File: src/rtl/mem_bus_arbiter_pkg.sv
// Shared types for the memory bus arbiter: word type, FSM state and owner enums.
// Optional feature macro used by this block: ARB_FAIR_EN (instruction starvation guard).
package mem_bus_arbiter_pkg;

  localparam int unsigned WORD_W       = 32;
  localparam int unsigned STARVE_CNT_W = 3;

  typedef logic [WORD_W-1:0]       word_t;
  typedef logic [STARVE_CNT_W-1:0] starve_cnt_t;

  typedef enum logic [1:0] {
    IDLE = 2'd0,
    ADDR = 2'd1,
    DATA = 2'd2
  } arb_state_t;

  typedef enum logic {
    OWN_I = 1'b0,
    OWN_D = 1'b1
  } arb_owner_t;

endpackage

File: src/rtl/arb_grant_sel.sv
// Winner selection between the instruction and data requesters.
// Data wins by default; with ARB_FAIR_EN defined, instruction wins once the
// starve count reaches STARVE_MAX while both requests are pending.
module arb_grant_sel
  import mem_bus_arbiter_pkg::*;
#(
  parameter int unsigned STARVE_MAX = 4
) (
  input  logic                    i_req,
  input  logic                    d_req,
  input  logic [STARVE_CNT_W-1:0] starve_cnt,
  output arb_owner_t              winner
);

`ifndef ARB_FAIR_EN
  // Strict data priority never looks at the starve count.
  logic unused_cnt;
  assign unused_cnt = (^starve_cnt) ^ (STARVE_MAX == 32'd0);
`endif

  // Pick the owner for the next transaction.
  always_comb begin
    winner = OWN_D;
`ifdef ARB_FAIR_EN
    if (i_req && d_req && (starve_cnt == STARVE_CNT_W'(STARVE_MAX))) begin
      winner = OWN_I;
    end else if (d_req) begin
      winner = OWN_D;
    end else if (i_req) begin
      winner = OWN_I;
    end
`else
    if (!d_req && i_req) begin
      winner = OWN_I;
    end
`endif
  end

endmodule

File: src/rtl/mem_bus_arbiter.sv
// Shares one sram-like bus port between the fetch (i_*) and memory-stage (d_*)
// masters, one transaction outstanding at a time, data preferred.
// Optional feature macro: ARB_FAIR_EN (bounded instruction starvation).
module mem_bus_arbiter
  import mem_bus_arbiter_pkg::*;
#(
  parameter int unsigned ADDR_W     = 32,
  parameter int unsigned DATA_W     = 32,
  parameter int unsigned STARVE_MAX = 4
) (
  input  logic              clk,
  input  logic              reset,
  input  logic              i_req,
  input  logic              i_wr,
  input  logic [1:0]        i_size,
  input  logic [ADDR_W-1:0] i_addr,
  input  logic [DATA_W-1:0] i_wdata,
  output logic              i_addr_ok,
  output logic              i_data_ok,
  output logic [DATA_W-1:0] i_rdata,
  input  logic              d_req,
  input  logic              d_wr,
  input  logic [1:0]        d_size,
  input  logic [ADDR_W-1:0] d_addr,
  input  logic [DATA_W-1:0] d_wdata,
  output logic              d_addr_ok,
  output logic              d_data_ok,
  output logic [DATA_W-1:0] d_rdata,
  output logic              m_req,
  output logic              m_wr,
  output logic [1:0]        m_size,
  output logic [ADDR_W-1:0] m_addr,
  output logic [DATA_W-1:0] m_wdata,
  input  logic              m_addr_ok,
  input  logic              m_data_ok,
  input  logic [DATA_W-1:0] m_rdata
);

  arb_state_t              state, state_nxt;
  arb_owner_t              owner;
  arb_owner_t              winner;
  logic [STARVE_CNT_W-1:0] starve_cnt;
  logic                    any_req;
  logic                    grant;

  assign any_req = i_req | d_req;
  assign grant   = (state == IDLE) && any_req;

  arb_grant_sel #(
    .STARVE_MAX (STARVE_MAX)
  ) u_grant_sel (
    .i_req      (i_req),
    .d_req      (d_req),
    .starve_cnt (starve_cnt),
    .winner     (winner)
  );

  // State and owner registers; owner is latched only at the arbitration cycle.
  always_ff @(posedge clk) begin
    if (reset) begin
      state <= IDLE;
      owner <= OWN_D;
    end else begin
      state <= state_nxt;
      if (grant) begin
        owner <= winner;
      end
    end
  end

`ifdef ARB_FAIR_EN
  // Count data grants taken while fetch waits; an instruction grant clears it.
  always_ff @(posedge clk) begin
    if (reset) begin
      starve_cnt <= '0;
    end else if (grant) begin
      if (winner == OWN_I) begin
        starve_cnt <= '0;
      end else if (i_req && (starve_cnt != STARVE_CNT_W'(STARVE_MAX))) begin
        starve_cnt <= starve_cnt + 3'd1;
      end
    end
  end
`else
  assign starve_cnt = '0;
`endif

  // Next-state: IDLE arbitrates, ADDR waits for bus accept, DATA waits for bus ack.
  always_comb begin
    state_nxt = state;
    case (state)
      IDLE:    if (any_req)   state_nxt = ADDR;
      ADDR:    if (m_addr_ok) state_nxt = DATA;
      DATA:    if (m_data_ok) state_nxt = IDLE;
      default: state_nxt = IDLE;
    endcase
  end

  // Bus fields muxed from the owner in ADDR only; handshakes routed to the owner.
  always_comb begin
    m_req     = 1'b0;
    m_wr      = 1'b0;
    m_size    = '0;
    m_addr    = '0;
    m_wdata   = '0;
    i_addr_ok = 1'b0;
    i_data_ok = 1'b0;
    d_addr_ok = 1'b0;
    d_data_ok = 1'b0;
    case (state)
      ADDR: begin
        m_req = 1'b1;
        if (owner == OWN_D) begin
          m_wr      = d_wr;
          m_size    = d_size;
          m_addr    = d_addr;
          m_wdata   = d_wdata;
          d_addr_ok = m_addr_ok;
        end else begin
          m_wr      = i_wr;
          m_size    = i_size;
          m_addr    = i_addr;
          m_wdata   = i_wdata;
          i_addr_ok = m_addr_ok;
        end
      end
      DATA: begin
        if (owner == OWN_D) begin
          d_data_ok = m_data_ok;
        end else begin
          i_data_ok = m_data_ok;
        end
      end
      default: ;
    endcase
  end

  assign i_rdata = m_rdata;
  assign d_rdata = m_rdata;

endmodule

File: config.mk
export PLATFORM = asap7
export DESIGN_NAME = mem_bus_arbiter
export DESIGN_NICKNAME = d
export VERILOG_FILES = /design/src/rtl/mem_bus_arbiter_pkg.sv /design/src/rtl/arb_grant_sel.sv /design/src/rtl/mem_bus_arbiter.sv
export SDC_FILE = /design/constraint.sdc
export NUM_CORES = 1
export LEC_CHECK = 0
export BUFFER_PORTS_ARGS = -buffer_cell BUFx4_ASAP7_75t_R
export CAP_MARGIN = 20
export CORE_MARGIN = 3
export CORE_UTILIZATION = 36
export CORNER = WC
export DETAILED_ROUTE_END_ITERATION = 10
export PLACE_DENSITY = 0.89
export SETUP_SLACK_MARGIN = 50.0
export SKIP_CTS_REPAIR_TIMING = 1
export SYNTH_ARGS = -nofsm -noshare
export SYNTH_HDL_FRONTEND = slang
export SYNTH_SLANG_ARGS = --single-unit
File: constraint.sdc
# times in ps, capacitances in fF
create_clock -name clk -period 870 [get_ports clk]
set_clock_uncertainty 10 [all_clocks]
set_input_delay 87 -clock clk [delete_from_list [all_inputs] [get_ports clk]]
set_output_delay 87 -clock clk [all_outputs]
set_load 2 [all_outputs]
* After elaboration in Yosys (flattened, before gate mapping) *
Index checks and enable logic that the tools add are counted.

storage, ports and cells
  register bits after elaboration = 3
  input port bits = 172
  output and inout port bits = 136
  word-level logic and storage cells = 35

operators by class
  equality and inequality tests = 5
  multiplexer cells = 22
  bitwise operators = 1
  reduce and logical (&&, ||, !) cells = 5

operators by type and width
  cell                  number
  $mux W32              4
  $mux W1               12
  $mux W2               5
  $ne A2 B2 Y1 const B  3
  $pmux W2 S3           1
  $reduce_and A3 Y1     1
  $eq A2 B1 Y1 const B  1
  $eq A2 B2 Y1 const B  1
  $logic_and A1 B1 Y1   2
  $logic_not A2 Y1      1
  $logic_not A1 Y1      1
  $or A1 B1 Y1          1

* Longest topological paths before layout *
Gate-level depths: netlist of run 1.

  word-level depth = 3
  gate-level depth with buffers = 5
  gate-level depth less buffers = 3

* Modules after synthesis *
Synthesis of run 1 repeated with hierarchy kept, for this count alone.

second synthesis, totals
  cells, all modules = 312
  area, all modules = 27.206 um^2

modules (own cells, without submodules)
  module           times used  cells an instance  area an instance (um^2)  sequential area each (um^2)
  mem_bus_arbiter  1           310                27.002                   0.875
  arb_grant_sel    1           2                  0.204                    0.000

* Worst setup path before layout of run 1 *
Ideal clock, no wire load.

  path type = flip-flop to output port
  start = register owner
  end = output port m_addr[24]
  arrival time = 266.2 ps
  required time = 773.0 ps
  path slack = 506.8 ps
  cell stages (with the launch flop) = 5
  path buffers = 1
  cell sequence = DFFHQNx1 -> BUFx2 -> AND2x2 -> AO21x1 -> AND2x2

between the ends
  longest elaborated chain between the ends = 2

RTL lines
  what                    RTL line                source
  start, declared         mem_bus_arbiter.sv:40   arb_owner_t owner;
  start signal, assigned  mem_bus_arbiter.sv:66   owner <= winner;
  $mux W32                mem_bus_arbiter.sv:113  if (owner == OWN_D) begin
  $mux W32                mem_bus_arbiter.sv:110  case (state)
  end, declared           mem_bus_arbiter.sv:32   output logic [ADDR_W-1:0] m_addr,

No other way between the ends.

* Worst setup path after layout of run 1 *
  start = register owner
  end = output port m_wdata[4]

between the ends
  longest elaborated chain between the ends = 2

RTL lines
  what           RTL line                source
  $mux W32       mem_bus_arbiter.sv:113
  $mux W32       mem_bus_arbiter.sv:110
  end, declared  mem_bus_arbiter.sv:33   output logic [DATA_W-1:0] m_wdata,

No other way between the ends.

==> flow_summary_export.csv, run 1 <==
group,metric,value,unit
worst_setup_path,r2r-start,"owner",
cells_and_area,antennaDiodeCount,0,
cts,cts_buffer_depth,2,
detailed_routing,drt-vias-per-instance,5.90,
floorplanning,initial_core_util,37.8,%
cts,clock-root-buffer,"BUFx2",
worst_setup_path,cp_cell_sequence,"BUFx2, AND2x2, AO21x1, AND2x2, BUFx4",
cts,clk_latency,49,ps
detailed_routing,via_count,2964,
worst_setup_path,crit_slowest_cell,"DFFHQNx2",
worst_setup_path,startpoint,"owner",
worst_setup_path,r2r_end,"owner",
worst_hold_path,min_path_type,"in2reg",
grt,grt_util_all_layers,7.11,%
cts,cts_tree,"built",
floorplanning,row_count,31,
worst_setup_path,path_class,"reg2out",
power_and_ir_drop,peakVddDrop,0.304,mV
cells_and_area,nets,613,
timing,final_hold_viol_count,0,
cts,cts_buffers,3,
synthesis,ys_top_cells_by_area,"AND2x2 (43%), AO21x1 (21%), BUFx2 (21%)",
timing,setup_tns,0,ps
synthesis,synth.net_count,481,
worst_setup_path,crit_required,773,ps
timing,rsz0062_at_grt,"false",
synthesis,yosysSeqAreaShare,3.20,%
floorplanning,fp.dieH,14.7,µm
power_and_ir_drop,powerDensity,1410,nW/µm²
timing,period_needed,602,ps
timing,final-max-slew-violation-count,0,
worst_setup_path,r2r_cells,3,
floorplanning,die_x,14.7,µm
grt,grt_pass1_vias,3029,
cells_and_area,syn_to_final_growth,61.2,%
worst_setup_path,cp.arrival,505,ps
synthesis,synth_common_cells,"AND2x2 (133), BUFx2 (80), AO21x1 (67)",
timing,hold_slack,71.0,ps
detailed_routing,totalWireLength,1.36,mm
cts,cts_sinks,3,
detailed_routing,post_drt_wl_per_cell,2.71,µm
floorplanning,core_area,72.3,µm²
timing,setup_viol,0,
cells_and_area,drive_gt1_share,81.1,%
worst_setup_path,cpPeakStageDelay,153,ps
grt,grt_max_degree,70,
worst_setup_path,crit_path_frequent_cell,"AND2x2",
power_and_ir_drop,p_leak,0.813,µW
worst_setup_path,end_kind,"output port",
worst_setup_path,critPathMaxFanout,43,
timing,slew_headroom,16.5,%
run_status,status,"finished, final reports clean",
grt,grt_pass1_wl,1.83,mm
floorplanning,dieArea,216,µm²
worst_setup_path,path_depth,5,
synthesis,synth-async-reset-ratio,0,%
detailed_routing,antenna_left,0,
synthesis,yosys.cell_types.count,16,
worst_setup_path,worstPathBufferInverterCount,2,
cts,clkTransAtPathRegs,15,ps
place,dp_hpwl,1.22,mm
detailed_routing,firstDrtPassIters,4,
synthesis,synth_top_cell_by_area,"AND2x2",
worst_setup_path,endpoint,"m_wdata[4]",
timing,max_freq,1660,MHz
worst_setup_path,cp_top_family,"buffers and inverters",
synthesis,syn-cell-area,27.3,µm²
detailed_routing,drc,0,
worst_setup_path,critPathLaunchType,"flop",
timing,worstMarginPinSlew,267,ps
detailed_routing,drt_iter0_drc,58,
worst_setup_path,rrSetupSlack,463,ps
synthesis,synth_seq_cells,3,
cts,htree_levels,1,
synthesis,ys_warn_count,1,
synthesis,ys.flop_type,"DFFHQNx1",
timing,fin_crit_sh,69.3,%
synthesis,yosysTopAreaCellShare,42.6,%
floorplanning,io_pins,308,
grt,grt-ovfl-total,0,
place,gp_congestion,0.534,
synthesis,yosysMostFrequentCell,"AND2x2",
flow_run,max_cap_viol_count,0,
synthesis,syn_avg_cell_area,0.0884,µm²
place,port_buffers,211,
synthesis,synthCells,309,
stage by stage:
stage	instance area [µm²]	util, %	std cells	setup WS [ps]	power, µW
finish	44.0	60.9	502	268	62.1
global route	44.0	60.9	502	246	65.0
CTS	44.0	60.9	502	269	62.9
detailed placement	43.8	60.5	498	324	57.5
global placement	43.8	60.5	498	330	57.1
floorplan	27.3	-	309	507	39.6
routing by layer:
| layer | vias to the layer above | GRT usage [%] | wire [µm] |
|---|---|---|---|
| M5 | 43 | 8.36 | 301 |
| M1 | 1178 | - | - |
| M3 | 286 | 10.2 | 423 |
| M4 | 183 | 7.75 | 299 |
| M7 | - | 0 | 0 |
| M6 | 0 | 1.18 | 22 |
| M2 | 1274 | 9.57 | 312 |
flip-flops by register name, indices dropped and copies added, names as in the netlist:
name,cells
owner,1
state,2
layout by cell type (no fill, tap or decap), drive strengths merged:
cell    netlist  routed
AND4          3       3
NAND2         1       1
NOR2          1       1
AND2        137     137
BUF          85     216
INV           5       5
OA21          1       1
AO21         67      67
AND3          4       4
DFFHQN        3       3
OR3           2       2
worst min-delay path by stage:
stage / from / endpoint / slack (ps) / cells past startpoint
finish: m_addr_ok / state[0] / 71 / 3
global route: m_addr_ok / state[0] / 70 / 3
CTS: m_addr_ok / state[0] / 70 / 3
detailed placement: state[1] / state[0] / 100 / 1
global placement: state[1] / state[0] / 98 / 1
floorplan: m_addr_ok / state[0] / 91 / 2
cells by family (layout without fill, tap and decap cells):
family | Yosys count | count (layout) | share of synthesized area, %
compound gates | 68 | 68 | 21.8
buf+inv | 90 | 221 | 26.6
flops | 3 | 3 | 3.20
simple gates | 148 | 148 | 48.4
area by class of cell:
| class | count | area [µm²] |
|---|---|---|
| tap | 62 | 1.81 |
| sequential | 3 | 0.889 |
| multi-input combinational | 216 | 19.2 |
| inverter | 5 | 0.262 |
| timing repair buffer | 212 | 21.6 |
| clock buffer | 4 | 0.292 |
| fill | 394 | 28.3 |
worst register-to-register path: stages, from the launching register on:
cell      delay [ps]
DFFHQNx2         148
BUFx2            132
NOR2x1            61
OR3x1             50
where the power goes:
group | switching, µW | internal, µW | total, µW
sequential | 0.920 | 3.62 | 4.55
clock | 1.61 | 3.56 | 5.18
combinational | 17.5 | 34.1 | 52.4
total | 20.0 | 41.3 | 62.1
(Power assumes the default switching activity.)
==> inputs of run 2 (changes only) <==
--- a/config.mk
+++ b/config.mk
@@ -5,13 +5,14 @@
 export SDC_FILE = /design/constraint.sdc
 export NUM_CORES = 1
 export LEC_CHECK = 0
+export ABC_AREA = 1
 export BUFFER_PORTS_ARGS = -buffer_cell BUFx4_ASAP7_75t_R
 export CAP_MARGIN = 20
 export CORE_MARGIN = 3
-export CORE_UTILIZATION = 36
+export CORE_UTILIZATION = 32
 export CORNER = WC
 export DETAILED_ROUTE_END_ITERATION = 10
-export PLACE_DENSITY = 0.89
+export PLACE_DENSITY = 0.8
 export SETUP_SLACK_MARGIN = 50.0
 export SKIP_CTS_REPAIR_TIMING = 1
 export SYNTH_ARGS = -nofsm -noshare
==> constraint.sdc (replaced) <==
# times in ps, capacitances in fF
create_clock -name clk -period 500 [get_ports clk]
set_clock_uncertainty 10 [all_clocks]
set_input_delay 50 -clock clk [delete_from_list [all_inputs] [get_ports clk]]
set_output_delay 50 -clock clk [all_outputs]
set_load 2 [all_outputs]
==> flow_summary_export.csv, run 2 <==
group,metric,value,unit
place,port_buffers,211,
detailed_routing,drt_iter0_drc,60,
detailed_routing,antenna_left,0,
floorplanning,row_count,35,
place,dp_hpwl,1.20,mm
floorplanning,initial_core_util,33.6,%
worst_setup_path,worstPathBufferInverterCount,2,
grt,grt_util_m3,8.57,%
flow_run,max_cap_viol_count,0,
synthesis,synth_seq_cells,3,
synthesis,ys_warn_count,1,
timing,final-max-slew-violation-count,0,
floorplanning,dieArea,252,µm²
worst_setup_path,cp_top_family,"flip-flops",
floorplanning,core_area,92.9,µm²
cells_and_area,largest-register,"state",
synthesis,synth_comb_area_leader,"simple AND/OR/NAND/NOR gates",
cells_and_area,fin_util,50.4,%
run_status,status,"finished, final reports clean",
cells_and_area,layout_commonest_cell,"BUFx4",
worst_setup_path,cpPeakStageDelay,113,ps
cts,clkTransAtPathRegs,15,ps
grt,grtUsagem4,8.55,%
cts,cts_buffer_depth,2,
worst_setup_path,path_class,"reg2out",
cts,cts_sinks,3,
grt,grt_max_degree,71,
detailed_routing,drc,0,
timing,worstMarginPinSlew,134,ps
cells_and_area,layout_common_cells,"BUFx4 (211), AND2x2 (120), OA21x2 (67)",
synthesis,yosysSeqAreaShare,2.80,%
worst_setup_path,cp_cell_sequence,"BUFx10, AND2x2, OA21x2, BUFx4",
timing,final_hold_viol_count,0,
timing,max_freq,2270,MHz
power_and_ir_drop,powerDensity,2520,nW/µm²
cells_and_area,largest_reg_flops,2,
grt,grt_pass1_wl,1.84,mm
grt,grtUsagem2,8.26,%
synthesis,ys.flop_type,"DFFHQNx1",
grt,grt_util_all_layers,6.11,%
cts,cts_tree,"built",
worst_setup_path,crit_required,440,ps
detailed_routing,via_count,2894,
detailed_routing,post_drt_wl_per_cell,2.60,µm
synthesis,ys_top_cells_by_area,"AND2x2 (34%), OA21x2 (22%), BUFx2 (17%)",
grt,grt_pass1_vias,2958,
cts,clk_latency,50,ps
synthesis,syn_avg_cell_area,0.0991,µm²
worst_setup_path,crit_slowest_cell,"DFFHQNx2",
place,placedCellCount,511,
synthesis,synth-async-reset-ratio,0,%
grt,top_usage_layer,"M3",
floorplanning,io_pins,308,
synthesis,synth_xor_area_share,0,%
place,gp_congestion,0.561,
synthesis,synth_fa_ha_area_share,0,%
cells_and_area,antennaDiodeCount,0,
cells_and_area,nets,618,
cts,cts_buffers,3,
detailed_routing,drt-vias-per-instance,5.62,
floorplanning,fp.dieH,15.9,µm
worst_setup_path,cp.arrival,380,ps
synthesis,synth_top_cell_by_area,"AND2x2",
cells_and_area,syn_to_final_growth,50.0,%
timing,period_needed,440,ps
synthesis,synth_compound_area_share,23.4,%
power_and_ir_drop,peakVddDrop,1.03,mV
cells_and_area,drive_gt1_share,94.8,%
detailed_routing,totalWireLength,1.34,mm
worst_setup_path,end_kind,"output port",
synthesis,syn-cell-area,31.2,µm²
floorplanning,die_x,15.9,µm
cells_and_area,top_regs,"state x2, owner x1",
detailed_routing,firstDrtPassIters,4,
timing,fin_crit_sh,88.0,%
cells_and_area,stdcell_count,515,
synthesis,yosys.cell_types.count,16,
timing,setup_tns,0,ps
synthesis,yosysMostFrequentCell,"AND2x2",
grt,grt-ovfl-total,0,
cts,clock-root-buffer,"BUFx2",
synthesis,synth_common_cells,"AND2x2 (120), BUFx2 (73), OA21x2 (67)",
cts,htree_levels,1,
timing,setup_viol,0,
synthesis,yosysTopAreaCellShare,33.6,%
worst_setup_path,critPathLaunchType,"flop",
worst_setup_path,critPathMaxFanout,69,
synthesis,synthCells,315,
timing,rsz0062_at_grt,"false",
synthesis,synth.net_count,487,
power_and_ir_drop,p_leak,0.860,µW
worst_hold_path,min_path_type,"in2reg",
synthesis,synth_simple_gate_area_share,45.2,%
timing,slew_headroom,58.1,%
[run 2: changes by cell type after synthesis, sizes merged, moves of 3 or more]
cell | previous run | this run
AO21 | 67 | 0
NAND2 | 1 | 5
OA21 | 1 | 67
NOR2 | 1 | 4
AND4 | 3 | 0
AOI21 | 0 | 3
[run 2: worst register-to-register path, stage by stage (launching register included)]
cell	delay, ps
DFFHQNx2	113
INVx8	60
OAI21x1	50
NAND2x1	26
[run 2: stage by stage]
| step | hold WS (ps) | power, µW | setup slack (ps) | area (µm²) |
|---|---|---|---|---|
| after floorplan | 31.3 | 85.0 | 168 | 31.2 |
| final | 15.0 | 118 | 59.9 | 46.8 |
| after global routing | 13.9 | 124 | 51.7 | 46.8 |
| after global placement | 69.2 | 110 | 111 | 46.4 |
| after detailed placement | 70.1 | 110 | 107 | 46.4 |
| after CTS | 14.2 | 120 | 49.7 | 46.7 |
[run 2: report_power, final]
part	switching, µW	total [µW]	internal [µW]
clock network	2.86	9.07	6.20
logic	34.9	101	65.6
registers	0.976	7.40	6.41
total	38.8	118	78.2
[run 2: logic make-up after synthesis]
logic type,after synthesis
compound gates,71
buf+inv,92
flops,3
simple gates,149
[run 2: final cells by class]
| cell class | instances | area, µm² |
|---|---|---|
| well taps | 70 | 2.04 |
| multi-input cells | 220 | 21.4 |
| repair buffers | 212 | 21.7 |
| fillers | 495 | 46.1 |
| flip-flops and latches | 3 | 0.889 |
| inverters | 6 | 0.408 |
| clock buffers | 4 | 0.292 |
[run 2: final timing paths]
path                                from  slack (ps)  depth (start not counted)           to
worst min register to register  state[0]         115                          3     state[0]
worst max-delay path               owner          60                          4  m_wdata[18]
worst max register to register     owner         220                          3        owner
worst min-delay path               reset          15                          2     state[1]
[run 2: metal layers]
| metal | wire length [µm] | share of wire [%] |
|---|---|---|
| M7 | 0 | 0 |
| M6 | 11 | 0.82 |
| M5 | 244 | 18 |
| M4 | 363 | 27 |
| M3 | 415 | 31 |
| M2 | 304 | 23 |
==> inputs of run 3 (changes only) <==
--- a/config.mk
+++ b/config.mk
@@ -9,10 +9,10 @@
 export BUFFER_PORTS_ARGS = -buffer_cell BUFx4_ASAP7_75t_R
 export CAP_MARGIN = 20
 export CORE_MARGIN = 3
-export CORE_UTILIZATION = 32
+export CORE_UTILIZATION = 36
 export CORNER = WC
 export DETAILED_ROUTE_END_ITERATION = 10
-export PLACE_DENSITY = 0.8
+export PLACE_DENSITY = 0.85
 export SETUP_SLACK_MARGIN = 50.0
 export SKIP_CTS_REPAIR_TIMING = 1
 export SYNTH_ARGS = -nofsm -noshare
==> constraint.sdc (replaced) <==
# times in ps, capacitances in fF
create_clock -name clk -period 490 [get_ports clk]
set_clock_uncertainty 10 [all_clocks]
set_input_delay 49 -clock clk [delete_from_list [all_inputs] [get_ports clk]]
set_output_delay 49 -clock clk [all_outputs]
set_load 2 [all_outputs]
==> flow_summary_export.csv, run 3 (synthesis results as in run 2) <==
group,metric,value,unit
worst_setup_path,crit_slowest_cell,"DFFHQNx2",
floorplanning,dieArea,234,µm²
cells_and_area,nets,620,
place,dp_hpwl,1.21,mm
timing,setup_tns,0,ps
floorplanning,core_area,82.3,µm²
grt,grt_pass1_wl,1.85,mm
floorplanning,row_count,33,
worst_setup_path,cp_cell_sequence,"BUFx4f, AND2x2, OA21x2, BUFx4",
worst_setup_path,critPathMaxFanout,36,
worst_setup_path,cp_top_family,"flip-flops",
detailed_routing,via_count,2966,
timing,fin_crit_sh,87.2,%
timing,period_needed,427,ps
timing,max_freq,2340,MHz
worst_setup_path,cpPeakStageDelay,117,ps
floorplanning,fp.dieH,15.3,µm
detailed_routing,drt-vias-per-instance,5.78,
power_and_ir_drop,p_leak,0.861,µW
detailed_routing,firstDrtPassIters,2,
cells_and_area,syn_to_final_growth,50.2,%
worst_setup_path,critPathLaunchType,"flop",
timing,slew_headroom,61.8,%
cts,cts_tree,"built",
worst_setup_path,end_kind,"output port",
cts,cts_buffer_depth,2,
place,place_ws,85.1,ps
cts,cts_buffers,3,
worst_setup_path,path_class,"reg2out",
grt,grt_max_degree,71,
run_status,status,"finished, final reports clean",
detailed_routing,antenna_left,0,
worst_hold_path,worstHoldStart,"reset",
power_and_ir_drop,peakVddDrop,1.10,mV
place,port_buffers,211,
timing,rsz0062_at_grt,"false",
power_and_ir_drop,powerDensity,2580,nW/µm²
cts,clk_latency,52,ps
floorplanning,io_pins,308,
cts,cts_sinks,3,
cells_and_area,antennaDiodeCount,0,
detailed_routing,post_drt_wl_per_cell,2.64,µm
grt,grt_pass1_vias,2974,
worst_setup_path,crit_required,431,ps
timing,final-max-slew-violation-count,0,
timing,final_hold_viol_count,0,
cells_and_area,drive_gt1_share,94.9,%
cells_and_area,layout_common_cells,"BUFx4 (211), AND2x2 (120), OA21x2 (67)",
flow_run,max_cap_viol_count,0,
grt,grt_util_all_layers,6.57,%
worst_setup_path,worstPathBufferInverterCount,2,
timing,setup_viol,0,
cts,clock-root-buffer,"BUFx2",
floorplanning,die_x,15.3,µm
worst_setup_path,cp.arrival,368,ps
worst_hold_path,min_to,"state[1]",
worst_setup_path,r2r_cells,3,
worst_setup_path,r2r-start,"owner",
detailed_routing,drc,0,
grt,grt-ovfl-total,0,
cells_and_area,largest-register,"state",
cts,htree_levels,1,
timing,setup_ws,62.8,ps
detailed_routing,totalWireLength,1.36,mm
cells_and_area,top_regs,"state x2, owner x1",
floorplanning,initial_core_util,37.9,%
cells_and_area,layout_commonest_cell,"BUFx4",
worst_setup_path,rrSetupSlack,213,ps
detailed_routing,drt_iter0_drc,15,
place,gp_congestion,0.520,
timing,worstMarginPinSlew,122,ps
worst_hold_path,holdPathStages,2,
cts,clkTransAtPathRegs,16,ps
worst_setup_path,r2r_end,"owner",
worst_hold_path,min_path_type,"in2reg",
cells_and_area,largest_reg_flops,2,
-- run 3: through the flow --
| step | total power, µW | utilization (%) | cell area (µm²) | hold WS (ps) | std cells |
|---|---|---|---|---|---|
| after floorplan | 86.7 | - | 31.2 | 30.3 | 315 |
| after global placement | 112 | 56.3 | 46.3 | 68.1 | 508 |
| after detailed placement | 113 | 56.3 | 46.3 | 68.5 | 508 |
| after CTS | 122 | 56.7 | 46.6 | 10.2 | 512 |
| after global routing | 127 | 57.0 | 46.9 | 8.63 | 513 |
| final | 121 | 57.0 | 46.9 | 11.1 | 513 |
-- run 3: where the power goes --
group          switching, µW  leakage (µW)  total, µW  internal (µW)
registers               1.13       0.00973       7.67           6.53
clock network           3.29       0.00377       9.63           6.33
logic                   35.7         0.848        103           66.9
total                   40.1         0.861        121           79.8
-- run 3: final cells by class --
type,instances,area (µm²)
Tap cell,66,1.92
Sequential cell,3,0.889
Multi-Input combinational cell,221,21.6
Fill cell,475,35.4
Inverter,6,0.408
Timing Repair Buffer,213,21.8
Clock buffer,4,0.292
-- run 3: per-layer routing --
layer	global-route usage [%]	vias to the layer above	routed length [µm]
M7	0	-	0
M6	0.625	0	12
M5	6.25	45	246
M4	8.41	157	335
M3	9.66	252	446
M2	8.99	1320	315
M1	-	1192	-
-- run 3: worst max path at each step --
stage | start | to | slack [ps] | cells after the start
2_1_floorplan | owner | m_wdata[10] | 159 | 4
3_3_place_gp | owner | m_wdata[1] | 88 | 4
3_5_place_dp | owner | m_addr[13] | 85 | 4
4_1_cts | owner | m_addr[13] | 27 | 4
5_1_grt | owner | m_wdata[17] | 50 | 4
6_report | owner | m_addr[13] | 63 | 4
